==> src/rtl/ctrl_fetch_unit.sv <==
`default_nettype none
// ctrl_fetch_unit: multi-cycle PC/fetch/decode sequencer driving the 16-bit datapath controls (rev 1.0).
// Build option CTRL_ILLEGAL_TRAP_EN: opcode 111 parks the core in HALT with a sticky Halted flag.
module ctrl_fetch_unit #(
  parameter logic [15:0] RESET_PC = 16'h0000
) (
  input  logic        Clock_i,
  input  logic        Reset_i,
  output logic [15:0] ImemAddr_o,
  output logic        ImemReq_o,
  input  logic        ImemReady_i,
  input  logic [15:0] ImemData_i,
  output logic [15:0] Instruction_o,
  output logic [15:0] PC_o,
  output logic        RegDest_o,
  output logic        ALUSrc_o,
  output logic        MemToReg_o,
  output logic        RegWrite_o,
  output logic        MemRead_o,
  output logic        MemWrite_o,
  output logic        Branch_o,
  output logic [1:0]  AluOp_o,
  input  logic        Zero_i,
  output logic        Halted_o
);

  localparam logic [2:0] OP_RTYPE = 3'b000;
  localparam logic [2:0] OP_ADDI  = 3'b001;
  localparam logic [2:0] OP_LW    = 3'b010;
  localparam logic [2:0] OP_SW    = 3'b011;
  localparam logic [2:0] OP_BEQ   = 3'b100;
  localparam logic [2:0] OP_BNE   = 3'b101;
  localparam logic [2:0] OP_J     = 3'b110;
  localparam logic [2:0] OP_ILL   = 3'b111;

  localparam logic [1:0] ALU_ADD   = 2'b00;
  localparam logic [1:0] ALU_SUB   = 2'b01;
  localparam logic [1:0] ALU_FUNCT = 2'b10;

  typedef enum logic [2:0] {
    S_FETCH  = 3'd0,
    S_DECODE = 3'd1,
    S_EXEC   = 3'd2,
    S_MEM    = 3'd3,
    S_WB     = 3'd4,
    S_HALT   = 3'd5
  } state_t;

  state_t      state_q, state_d;
  logic [15:0] pc_q, pc_d;
  logic [15:0] instr_q, instr_d;

  logic [2:0]  w_opcode;
  logic [6:0]  w_imm;
  logic [15:0] w_pc_plus2;
  logic [15:0] w_br_target;
  logic [15:0] w_jmp_target;
  logic        w_illegal;
  logic        w_active;

  assign w_opcode     = instr_q[15:13];
  assign w_imm        = instr_q[6:0];
  assign w_illegal    = (w_opcode == OP_ILL);
  assign w_pc_plus2   = pc_q + 16'd2;
  // Sign-extended immediate scaled to a byte offset; the add wraps modulo 2^16.
  assign w_br_target  = w_pc_plus2 + {{8{w_imm[6]}}, w_imm, 1'b0};
  assign w_jmp_target = {w_pc_plus2[15:14], instr_q[12:0], 1'b0};

`ifdef CTRL_ILLEGAL_TRAP_EN
  logic halted_q, halted_d;
`endif

  always_ff @(posedge Clock_i or posedge Reset_i) begin
    if (Reset_i) begin
      state_q  <= S_FETCH;
      pc_q     <= RESET_PC;
      instr_q  <= 16'h0000;
`ifdef CTRL_ILLEGAL_TRAP_EN
      halted_q <= 1'b0;
`endif
    end else begin
      state_q  <= state_d;
      pc_q     <= pc_d;
      instr_q  <= instr_d;
`ifdef CTRL_ILLEGAL_TRAP_EN
      halted_q <= halted_d;
`endif
    end
  end

  always_comb begin
    state_d  = state_q;
    pc_d     = pc_q;
    instr_d  = instr_q;
`ifdef CTRL_ILLEGAL_TRAP_EN
    halted_d = halted_q;
`endif
    case (state_q)
      S_FETCH: begin
        if (ImemReady_i) begin
          instr_d = ImemData_i;
          state_d = S_DECODE;
        end
      end
      S_DECODE: begin
        if (w_illegal) begin
`ifdef CTRL_ILLEGAL_TRAP_EN
          halted_d = 1'b1;
          state_d  = S_HALT;
`else
          pc_d    = w_pc_plus2;
          state_d = S_FETCH;
`endif
        end else begin
          state_d = S_EXEC;
        end
      end
      S_EXEC: begin
        case (w_opcode)
          OP_RTYPE, OP_ADDI: state_d = S_WB;
          OP_LW, OP_SW:      state_d = S_MEM;
          OP_BEQ: begin
            pc_d    = Zero_i ? w_br_target : w_pc_plus2;
            state_d = S_FETCH;
          end
          OP_BNE: begin
            pc_d    = !Zero_i ? w_br_target : w_pc_plus2;
            state_d = S_FETCH;
          end
          OP_J: begin
            pc_d    = w_jmp_target;
            state_d = S_FETCH;
          end
          default: state_d = S_FETCH;
        endcase
      end
      S_MEM: begin
        if (w_opcode == OP_SW) begin
          pc_d    = w_pc_plus2;
          state_d = S_FETCH;
        end else begin
          state_d = S_WB;
        end
      end
      S_WB: begin
        pc_d    = w_pc_plus2;
        state_d = S_FETCH;
      end
      S_HALT: begin
`ifdef CTRL_ILLEGAL_TRAP_EN
        state_d = S_HALT;
`else
        state_d = S_FETCH;
`endif
      end
      default: state_d = S_FETCH;
    endcase
  end

  // Static decode is qualified by state so it is quiet while fetching and while halted.
  assign w_active = (state_q == S_DECODE) || (state_q == S_EXEC) ||
                    (state_q == S_MEM) || (state_q == S_WB);

  always_comb begin
    RegDest_o  = 1'b0;
    ALUSrc_o   = 1'b0;
    MemToReg_o = 1'b0;
    AluOp_o    = ALU_ADD;
    RegWrite_o = 1'b0;
    MemRead_o  = 1'b0;
    MemWrite_o = 1'b0;
    Branch_o   = 1'b0;
    if (w_active) begin
      case (w_opcode)
        OP_RTYPE: begin
          RegDest_o = 1'b1;
          AluOp_o   = ALU_FUNCT;
        end
        OP_ADDI, OP_SW: ALUSrc_o = 1'b1;
        OP_LW: begin
          ALUSrc_o   = 1'b1;
          MemToReg_o = 1'b1;
        end
        OP_BEQ, OP_BNE: AluOp_o = ALU_SUB;
        default: ;
      endcase
    end
    RegWrite_o = (state_q == S_WB);
    MemRead_o  = (state_q == S_MEM) && (w_opcode == OP_LW);
    MemWrite_o = (state_q == S_MEM) && (w_opcode == OP_SW);
    Branch_o   = (state_q == S_EXEC) && ((w_opcode == OP_BEQ) || (w_opcode == OP_BNE));
  end

  // Request is held off while reset is asserted so it first rises after release.
  assign ImemReq_o     = (state_q == S_FETCH) && !Reset_i;
  assign ImemAddr_o    = pc_q;
  assign PC_o          = pc_q;
  assign Instruction_o = instr_q;

`ifdef CTRL_ILLEGAL_TRAP_EN
  assign Halted_o = halted_q;
`else
  assign Halted_o = 1'b0;
`endif

endmodule
`default_nettype wire

==> config.mk <==
export PLATFORM = asap7
export DESIGN_NAME = ctrl_fetch_unit
export DESIGN_NICKNAME = d
export VERILOG_FILES = /design/src/rtl/ctrl_fetch_unit.sv
export SDC_FILE = /design/constraint.sdc
export NUM_CORES = 1
export LEC_CHECK = 0
export ABC_AREA = 0
export BUFFER_PORTS_ARGS = -buffer_cell BUFx2_ASAP7_75t_R
export CAP_MARGIN = 25
export CORE_MARGIN = 0.5
export CORE_UTILIZATION = 57
export CORNER = BC
export CTS_CLUSTER_DIAMETER = 15
export CTS_CLUSTER_SIZE = 40
export DETAILED_ROUTE_END_ITERATION = 10
export GPL_TIMING_DRIVEN = 0
export PLACE_DENSITY = 0.81
export RECOVER_POWER = 25
export SLEW_MARGIN = 20
export SYNTH_ARGS = -nofsm -noshare
export SYNTH_HDL_FRONTEND = slang
export SYNTH_SLANG_ARGS = --single-unit
==> constraint.sdc <==
# times in ps, capacitances in fF
create_clock -name Clock_i -period 410 [get_ports Clock_i]
set_input_delay 0 -clock Clock_i [delete_from_list [all_inputs] [get_ports Clock_i]]
set_output_delay 0 -clock Clock_i [all_outputs]
set_load 5 [all_outputs]
==> asap7_excerpts/config.mk <==
# From asap7/config.mk (excerpt)
# A value set with ?= is a default, which the design's own settings replace.
export DONT_USE_CELLS          = *x1p*_ASAP7* *xp*_ASAP7*
export DONT_USE_CELLS          += SDF* ICG*
export IO_PLACER_H             ?= M4
export IO_PLACER_V             ?= M5
export PLACE_DENSITY ?= 0.60
export MIN_ROUTING_LAYER       ?= M2
export MIN_CLK_ROUTING_LAYER   ?= M4
export MAX_ROUTING_LAYER       ?= M7
==> asap7_excerpts/tech.lef <==
# From asap7/lef/asap7_tech_1x_201209.lef (excerpt)
LAYER M2
  TYPE ROUTING ;
  DIRECTION HORIZONTAL ;
  WIDTH 0.018 ;
  PITCH 0.045 0.036 ;
END M2
LAYER M3
  TYPE ROUTING ;
  DIRECTION VERTICAL ;
  PITCH 0.036 ;
  WIDTH 0.018 ;
END M3
LAYER M4
  TYPE ROUTING ;
  DIRECTION HORIZONTAL ;
  PITCH 0.048 ;
  WIDTH 0.024 ;
END M4
LAYER M5
  TYPE ROUTING ;
  DIRECTION VERTICAL ;
  PITCH 0.048 ;
  WIDTH 0.024 ;
END M5
LAYER M6
  TYPE ROUTING ;
  DIRECTION HORIZONTAL ;
  PITCH 0.064 ;
  WIDTH 0.032 ;
END M6
LAYER M7
  TYPE ROUTING ;
  DIRECTION VERTICAL ;
  PITCH 0.064 ;
  WIDTH 0.032 ;
  TYPE ROUTING ;
  DIRECTION VERTICAL ;
END M7
# From asap7/lef/asap7sc7p5t_28_R_1x_220121a.lef (excerpt)
SITE asap7sc7p5t
  CLASS CORE ;
  SIZE 0.054 BY 0.270 ;
END asap7sc7p5t
==> asap7_excerpts/setRC.tcl <==
# From asap7/setRC.tcl (excerpt)
# kohm/um and fF/um, for estimates until the routed wires are extracted.
set_layer_rc -layer M2 -resistance 4.62311E-02 -capacitance 1.84542E-01
set_layer_rc -layer M3 -resistance 3.63251E-02 -capacitance 1.53955E-01
set_layer_rc -layer M4 -resistance 2.03083E-02 -capacitance 1.89434E-01
set_layer_rc -layer M5 -resistance 1.93005E-02 -capacitance 1.71593E-01
set_layer_rc -layer M6 -resistance 1.18619E-02 -capacitance 1.76146E-01
set_layer_rc -layer M7 -resistance 1.25311E-02 -capacitance 1.47030E-01
set_wire_rc -signal -resistance 3.23151E-02 -capacitance 1.73323E-01
set_wire_rc -clock -resistance 5.13971E-02 -capacitance 1.44549E-01
==> asap7_excerpts/cells.lib <==
/* An excerpt, not the whole library; the values are those that the flow read. Cells: for some kinds
   of gate, the type with the most total area after synthesis. Some cells of the worst setup path
   after synthesis are included. Some of that path's arcs have their delay table, in full. Units and
   nominal conditions, the same in each file, are given once. Other cells, attributes and tables are
   omitted. */
/* asap7/lib/NLDM/asap7sc7p5t_AO_RVT_FF_nldm_211120.lib.gz */
library (asap7sc7p5t_AO_RVT_FF_nldm_211120) {
  delay_model : table_lookup;
  capacitive_load_unit (1,ff);
  leakage_power_unit : "1pW";
  time_unit : "1ps";
  voltage_unit : "1V";
  input_threshold_pct_fall : 50;
  input_threshold_pct_rise : 50;
  nom_temperature : 0;
  nom_voltage : 0.77;
  output_threshold_pct_fall : 50;
  output_threshold_pct_rise : 50;
  slew_lower_threshold_pct_fall : 10;
  slew_lower_threshold_pct_rise : 10;
  slew_upper_threshold_pct_fall : 90;
  slew_upper_threshold_pct_rise : 90;
  operating_conditions (PVT_0P77V_0C) {
    process : 1;
    temperature : 0;
    voltage : 0.77;
  }
  cell (AO21x1_ASAP7_75t_R) {
    area : 0.08748;
    leakage_power () {
      value : 82.0151;
    }
    pin (Y) {
      direction : output;
      function : "(A1 * A2) + (B)";
      max_capacitance : 46.08;
    }
    pin (A1) {
      direction : input;
      capacitance : 0.620008;
    }
    pin (A2) {
      direction : input;
      capacitance : 0.634173;
    }
    pin (B) {
      direction : input;
      capacitance : 0.634463;
    }
  }
}
/* asap7/lib/NLDM/asap7sc7p5t_INVBUF_RVT_FF_nldm_220122.lib.gz */
library (asap7sc7p5t_INVBUF_RVT_FF_nldm_211120) {
  lu_table_template (delay_template_7x7_x1) {
    variable_1 : input_net_transition;
    variable_2 : total_output_net_capacitance;
  }
  cell (BUFx6f_ASAP7_75t_R) {
    area : 0.1458;
    pin (Y) {
      direction : output;
      function : "A";
      max_capacitance : 184.32;
      timing () {
        related_pin : "A";
        timing_sense : positive_unate;
        timing_type : combinational;
        cell_fall (delay_template_7x7_x1) {
          index_1 ("5, 10, 20, 40, 80, 160, 320");
          index_2 ("2.88, 5.76, 11.52, 23.04, 46.08, 92.16, 184.32");
          values ( \
            "11.6621, 13.293, 16.0337, 20.8956, 30.1405, 48.369, 84.7359", \
            "13.3651, 14.9841, 17.745, 22.5971, 31.841, 50.0699, 86.4332", \
            "16.4406, 18.0847, 20.795, 25.6444, 34.9128, 53.1437, 89.5148", \
            "20.8547, 22.59, 25.426, 30.38, 39.6808, 57.9089, 94.2168", \
            "27.0463, 28.9333, 31.9833, 37.1106, 46.4456, 64.7215, 101.006", \
            "35.7222, 37.8226, 41.1084, 46.4533, 55.8543, 74.0139, 110.301", \
            "48.2373, 50.5824, 54.2681, 60.1279, 69.7688, 87.9994, 124.265" \
          );
        }
      }
    }
    pin (A) {
      direction : input;
      capacitance : 1.33316;
    }
  }
}
/* asap7/lib/NLDM/asap7sc7p5t_SIMPLE_RVT_FF_nldm_211120.lib.gz */
library (asap7sc7p5t_SIMPLE_RVT_FF_nldm_250407) {
  lu_table_template (delay_template_7x7) {
    variable_1 : input_net_transition;
    variable_2 : total_output_net_capacitance;
  }
  cell (XNOR2x2_ASAP7_75t_R) {
    area : 0.16038;
    cell_leakage_power : 154.365;
    leakage_power () {
      value : 154.365;
    }
    pin (Y) {
      direction : output;
      function : "(A * B) + (!A * !B)";
      max_capacitance : 92.16;
    }
    pin (A) {
      direction : input;
      capacitance : 1.08224;
    }
    pin (B) {
      direction : input;
      capacitance : 1.01434;
    }
  }
  cell (XOR2x2_ASAP7_75t_R) {
    area : 0.16038;
    pin (Y) {
      direction : output;
      function : "(A * !B) + (!A * B)";
      max_capacitance : 92.16;
      timing () {
        related_pin : "B";
        timing_sense : non_unate;
        timing_type : combinational;
        cell_rise (delay_template_7x7) {
          index_1 ("5, 10, 20, 40, 80, 160, 320");
          index_2 ("1.44, 2.88, 5.76, 11.52, 23.04, 46.08, 92.16");
          values ( \
            "23.7563, 26.3745, 30.8549, 38.8895, 54.2573, 84.6917, 145.422", \
            "25.3921, 28.0178, 32.4869, 40.5247, 55.8974, 86.3347, 147.082", \
            "28.3523, 30.9757, 35.4471, 43.4804, 58.8523, 89.293, 150.045", \
            "32.7811, 35.3928, 39.8584, 47.8967, 63.2699, 93.7107, 154.458", \
            "39.2371, 41.8523, 46.3264, 54.3679, 69.7531, 100.177, 160.907", \
            "48.7828, 51.403, 55.8866, 63.9474, 79.327, 109.777, 170.522", \
            "63.5591, 66.2051, 70.6985, 78.7952, 94.2042, 124.651, 185.44" \
          );
        }
      }
    }
    pin (A) {
      direction : input;
      capacitance : 0.995826;
    }
    pin (B) {
      direction : input;
      capacitance : 1.08174;
    }
  }
}
/* asap7/lib/NLDM/asap7sc7p5t_SEQ_RVT_FF_nldm_220123.lib */
library (asap7sc7p5t_SEQ_RVT_FF_nldm_220123) {
  cell (DFFASRHQNx1_ASAP7_75t_R) {
    area : 0.37908;
    leakage_power () {
      value : 190.671;
    }
    pin (QN) {
      direction : output;
      function : "IQN";
      max_capacitance : 46.08;
    }
    pin (CLK) {
      direction : input;
      capacitance : 0.503152;
    }
    pin (D) {
      direction : input;
      capacitance : 0.623429;
    }
    pin (RESETN) {
      direction : input;
      capacitance : 0.802909;
    }
    pin (SETN) {
      direction : input;
      capacitance : 1.16446;
    }
    ff (IQN,IQNN) {
      clear : "!SETN";
      clocked_on : "CLK";
      next_state : "!D";
      preset : "!RESETN";
    }
  }
}
* Yosys cells after proc, flatten, opt, wreduce, memory -nomap -nowiden
Cells that the tools add are included.
Cells by class: $add $sub $neg 2, equal/unequal tests 15, muxes and demuxes 19, reductions and logical operators 18
Operators by type and width (number):
- 16-bit two-way mux | 4
- 16-bit case mux with 4 select lines | 1
- 16-bit case mux with 3 select lines | 1
- 16-bit adder | 1
- 16-bit by 2-bit adder with 16-bit output, second input constant | 1
- 3-bit == test, second input constant | 5
- 3-bit by 2-bit == test with 1-bit output, second input constant | 4
- 3-bit case mux with 4 select lines | 1
- 3-bit by 1-bit == test with 1-bit output, second input constant | 2
- 3-bit zero test | 2
- 1-bit two-way mux | 6
- 3-bit two-way mux | 2
- 2-bit inequality test, second input constant | 3
- 3-bit case mux with 2 select lines | 1
- 2-bit OR reduction | 3
- 1-bit logical AND | 4
- 1-bit logical OR | 4
- 2-bit two-way mux | 2
- 4-bit by 1-bit inequality test with 1-bit output, second input constant | 1
- 2-bit case mux with 2 select lines | 1
- 4-bit AND reduction | 1
- 4-bit nonzero test | 1
- 3-bit OR reduction | 1
- 2-bit AND reduction | 1
- 1-bit zero test | 1
Word-level totals: bits in registers 35, input port bits 20, output and inout port bits 59, word-level logic and storage cells 57

* Longest topological paths before layout
depth in word-level cells 5, gate-level depth with buffers 12, gate-level depth less buffers 12

* Least setup slack after synthesis
OpenSTA, ideal clock, no wires.
path type reg2reg, start point register pc_q[2] (netlist: ImemAddr_o[2]), end point register pc_q[13] (netlist: ImemAddr_o[13]), setup time 15.0 ps, arrival time 292.6 ps, data required time 395.0 ps, path slack 102.4 ps, stages on the path, launching flop included 11, path buffers 1, period minus slack after synthesis 307.6 ps, path through DFFASRHQNx1 -> OR4x1 -> BUFx6f -> OR5x1 -> OA211x2 -> AO221x1 -> OA21x2 -> OA21x2 -> AO33x2 -> XOR2x2 -> AO221x1
On the way: longest elaborated chain between the ends 5, elaborated cells between the ends (all ways) 8, classes of those cells add/sub (2); mux (6)
RTL lines:
- start, declared | line 50 | logic [15:0] pc_q, pc_d;
- start signal, assigned | line 83 | pc_q <= pc_d;
- 16-bit by 2-bit adder with 16-bit output * | line 64 | assign w_pc_plus2 = pc_q + 16'd2;
- 16-bit adder | line 66 | assign w_br_target = w_pc_plus2 + {{8{w_imm[6]}}, w_imm, 1'b0};
- 16-bit two-way mux, on equally long branches | line 127, 123
- 16-bit case mux with 3 select lines | line 119 | case (w_opcode)
- 16-bit case mux with 4 select lines * | line 98 | case (state_q)
Every way passes the cells marked *; elsewhere a longest branch is shown, timed or not. The select of a mux whose other input is x is not followed. A chain may end at the register's enable or synchronous reset.

* Worst setup path in the final report
Ends and elaborated chain as after synthesis.

* The excerpt's cells in the synthesized netlist
Instances and area:
- DFFASRHQNx1 | number 34, area 12.889 um^2
- XNOR2x2 | number 25, area 4.010 um^2
- AO21x1 | number 43, area 3.762 um^2
- XOR2x2 | number 7, area 1.123 um^2
- BUFx6f | number 2, area 0.292 um^2
- types not in the excerpt (35) | number 325, area 30.997 um^2
- total | number 436, area 53.071 um^2

* Cell delays on the worst setup path before layout
OpenSTA, ideal clock, no wires.
Launch: path type reg2reg, launch clock arrival 0.0 ps
Arcs:
- DFFASRHQNx1 | timing arc CLK to QN, edges rise to fall, input transition 0.0 ps, fanout 6, output load 4.94 fF, cell delay 52.1 ps, arrival at the output 52.1 ps
- OR4x1 | timing arc B to Y, edges fall to fall, input transition 36.6 ps, fanout 3, output load 2.60 fF, cell delay 36.8 ps, arrival at the output 88.9 ps
- BUFx6f | timing arc A to Y, edges fall to fall, input transition 19.8 ps, fanout 10, output load 8.87 fF, cell delay 19.5 ps, arrival at the output 108.4 ps
- OR5x1 | timing arc E to Y, edges fall to fall, input transition 11.2 ps, fanout 1, output load 0.57 fF, cell delay 31.9 ps, arrival at the output 140.3 ps
- OA211x2 | timing arc A2 to Y, edges fall to fall, input transition 10.9 ps, fanout 2, output load 0.98 fF, cell delay 23.0 ps, arrival at the output 163.2 ps
- AO221x1 | timing arc B2 to Y, edges fall to fall, input transition 10.1 ps, fanout 2, output load 1.73 fF, cell delay 24.3 ps, arrival at the output 187.5 ps
- OA21x2 | timing arc A2 to Y, edges fall to fall, input transition 13.8 ps, fanout 3, output load 1.82 fF, cell delay 20.1 ps, arrival at the output 207.6 ps
- OA21x2 | timing arc B to Y, edges fall to fall, input transition 9.1 ps, fanout 2, output load 1.62 fF, cell delay 14.1 ps, arrival at the output 221.6 ps
- AO33x2 | timing arc B3 to Y, edges fall to fall, input transition 8.8 ps, fanout 1, output load 1.08 fF, cell delay 30.0 ps, arrival at the output 251.7 ps
- XOR2x2 | timing arc B to Y, edges fall to rise, input transition 10.3 ps, fanout 1, output load 0.57 fF, cell delay 23.9 ps, arrival at the output 275.6 ps
- AO221x1 | timing arc B1 to Y, edges rise to rise, input transition 6.5 ps, fanout 1, output load 0.62 fF, cell delay 17.0 ps, arrival at the output 292.6 ps
End of the path: arrival time 292.6 ps, data required time 395.0 ps, path slack 102.4 ps

==> metrics.txt <==
most frequent cell after synthesis=BUFx2; Fin. Hold Viols=0; leak pwr=38.8 nW; CTS sink cnt=34; final period utilization=between 80 and 90%; placed cells=~620; Reg power frac=13.7%; PD cells=26,800 nW/um^2; First-pass DRT Iterations=4; worst-path fanout max=10; Internal=0.952 mW; switching share of power=46.9%; min-delay worst type=input port to flop; Chip Width=10.6 um; cells on worst reg2reg path=10; CP Data Required Time=436 ps; Setup violations, final=0; switching power=0.841 mW; Top FF cell, synth=DFFASRHQNx1; Area Overhead vs Synth=26.0%; diodes inserted=0; Comb pwr share=about four fifths; CTS Buf Count=5; cts repair resizes=0; wire length per cell=about 1.9 um; Post-Syn Area per Cell=between 0.1 and 0.15 sq um; CP max stage cell=DFFASRHQNx1; post-synthesis xor/xnor area fraction=10.3%; Vias/cell=~7; Yosys top cell area share=24.3%; Root Buffer Master=BUFx2; Max rail drop VDD=0.00694 V; Tmin final=332 ps; Slew headroom=82.2%; RePlAce Congestion=0.546; # Max-Cap Violations=0; fin cells=677; Setup CP Type=flop to flop; Synth Instances=between 400 and 500; Final HPWL DP=about 940 um; die area=113 sq um; synth top area cells=DFFASRHQNx1 (24%), XNOR2x2 (7.6%), AO21x1 (7.1%); clock share of power=about 5.2%; synth cell count leaders=BUFx2 (48), INVx1 (47), AO21x1 (43); port bufs=74; largest net degree at the start of global routing=36; Initial Utilization=58.8%; Final ANT Viol Nets=0; Die Y=10.6 um; Max Fclk=3.01 GHz; total core area=90.3 sq um; filler instances=about 450; CTS tree=done; crit-path cells=OR4x1 > BUFx6f > OR5x1 > OA211x2 > AO221x1 > OA21x2 > OA21x2 > AO33x2 > XOR2x2 > AO221x1; register area share after synthesis=between 20% and 30%; Worst Path Arrival=approximately 360 ps; share of layout cells above drive strength 1=52.2%; status=complete, no violations; Seq cells post-synth=34; ys async rst share=100%; Worst Setup End Kind=flop; io pins=79; nets@finish=628; Startpoint Class=flop; Final Max Tran Viols=0; final wirelength=1.29 mm; Worst Hold Depth=4; Ys Warns=1; GRT Overall Usage=14.3%; compound-cell area share of the yosys netlist=32.0%; initial DRC count=roughly 130; CTS max path bufs=2; WP buf/inv=1; GRT Residual Overflow=0; simple-gate area share of the yosys netlist=20.7%; biggest area consumer among synthesized cells=DFFASRHQNx1; worst-margin pin slew=56.9 ps; first-pass GRT wire length=approximately 2.1 mm; Clock Latency Late Sink=39 ps; CTS H-tree depth=2; adder-cell area share of the yosys netlist=approximately 1.5%; largest family of logic cells by synthesized area=compound AO/OA/AOI/OAI gates; total negative slack=0 ps; CP delay by family, top=compound AO/OA/AOI/OAI gates; Stages on worst setup path=10; Yosys cell types=40; Post-Route Skew=3.60 ps; unrepaired setup endpoints after global routing=no; synthesized area=about 53 sq um; via count=4,810; vias in the first global route=approximately 4,400; CTS clock-pin slew for the worst setup and hold paths=about 25 ps; max incr delay on CP=62 ps; Rows=35; Remaining DRCs=0
## routing by layer
metal  track usage [%]  wire (um)  up-vias  part of all wire (%)
M1                   -          -     1817                     -
M2                32.0        413     2592                    32
M3                31.1        685      355                    53
M4                2.64        153       46                    12
M5                3.07         35        0                   2.7
M6                   0          0        0                     0
M7                   0          0        -                     0
## cell usage in the layout (no fill, tap or decap), drive strengths merged
| cell | synthesis | routed |
|---|---|---|
| OR3 | 17 | 17 |
| OA21 | 35 | 35 |
| AND2 | 32 | 32 |
| NAND2 | 11 | 11 |
| BUF | 50 | 186 |
| AO211 | 2 | 2 |
| AOI221 | 1 | 1 |
| NOR3 | 3 | 3 |
| AO221 | 10 | 10 |
| AO22 | 4 | 4 |
| TIELO | 1 | 3 |
| AND5 | 3 | 3 |
| XNOR2 | 27 | 27 |
| OR5 | 4 | 4 |
| AOI211 | 2 | 2 |
| AO32 | 8 | 8 |
| DFFASRHQN | 34 | 34 |
| OA31 | 1 | 1 |
| FA | 2 | 2 |
| OA211 | 10 | 10 |
| AO21 | 43 | 43 |
| OAI22 | 3 | 3 |
| MAJ | 3 | 3 |
| OR4 | 5 | 5 |
| AO33 | 2 | 2 |
| AOI21 | 5 | 5 |
| AO31 | 4 | 4 |
| NOR2 | 8 | 8 |
| AND4 | 7 | 7 |
| XOR2 | 7 | 7 |
| NAND3 | 1 | 1 |
| OR2 | 6 | 6 |
| AND3 | 21 | 21 |
| AOI22 | 3 | 3 |
| INV | 47 | 47 |
| OA22 | 4 | 4 |
| OAI21 | 9 | 9 |
| TIEHI | 1 | 34 |
## layout make-up
cell class | count | area, sq um | share of cell area [%]
tap | 70 | 2.04 | 3.05
multi-input combinational | 303 | 34.2 | 51.2
clock buffer | 8 | 0.889 | 1.33
buffer | 50 | 3.79 | 5.67
inverter | 47 | 2.06 | 3.07
timing repair buffer | 128 | 9.33 | 14.0
sequential | 34 | 12.9 | 19.3
tie | 37 | 1.62 | 2.42
## final timing paths
path | from | end | slack (ps)
min in group asynchronous | Reset_i | ImemAddr_o[14] | 9
max in group asynchronous | Reset_i | ImemAddr_o[4] | 334
min reg2reg | ImemAddr_o[14] | ImemAddr_o[14] | 49
min | ImemReady_i | Instruction_o[7] | 5
max | ImemAddr_o[2] | ImemAddr_o[13] | 78
max reg2reg | ImemAddr_o[2] | ImemAddr_o[13] | 78
## power groups by stage
stage               Sequential (mW)  Combinational [mW]  Clock [mW]
floorplan                     0.245                1.20           0
finish                        0.246                1.45      0.0929
global route                  0.249                1.50      0.0971
global placement              0.249                1.38           0
detailed placement            0.251                1.39           0
CTS                           0.246                1.44      0.0929
## flip-flops by register name, indices dropped and copies added, names as in the netlist
register       cells
Instruction_o     16
ImemAddr_o        15
state_q            3
## worst min-delay path: stages
cell and delay (ps):
BUFx2 17, AO21x1 18, OA21x2 11, BUFx2 12
## logic make-up after synthesis
kind of cell             after synthesis
buffers and inverters                 97
AO/OA/AOI/OAI                        146
AND/OR/NAND/NOR                      118
XOR/XNOR                              34
adder cells (fa/ha/maj)                5
flip-flops                            34
other                                  2
## through the flow
step	worst slack (ps)	total power, mW	util, %	hold WS (ps)	area, sq um
after global routing	71.6	1.85	74.0	4.13	66.9
after detailed placement	83.7	1.65	68.7	16.5	62.0
final	77.6	1.79	74.0	4.94	66.9
after CTS	80.4	1.78	73.5	4.41	66.4
after global placement	86.2	1.63	68.7	16.3	62.0
after floorplan	102	1.44	-	4.88	54.6
## what timing repair did
action | in CTS | in global routing
setup buffers | 0 | 0
setup endpoints to repair | 0 | 0
hold buffers | 48 | 4
endpoints found under the hold margin | 16 | 14
Note: power is estimated with default switching activity, not from simulation.
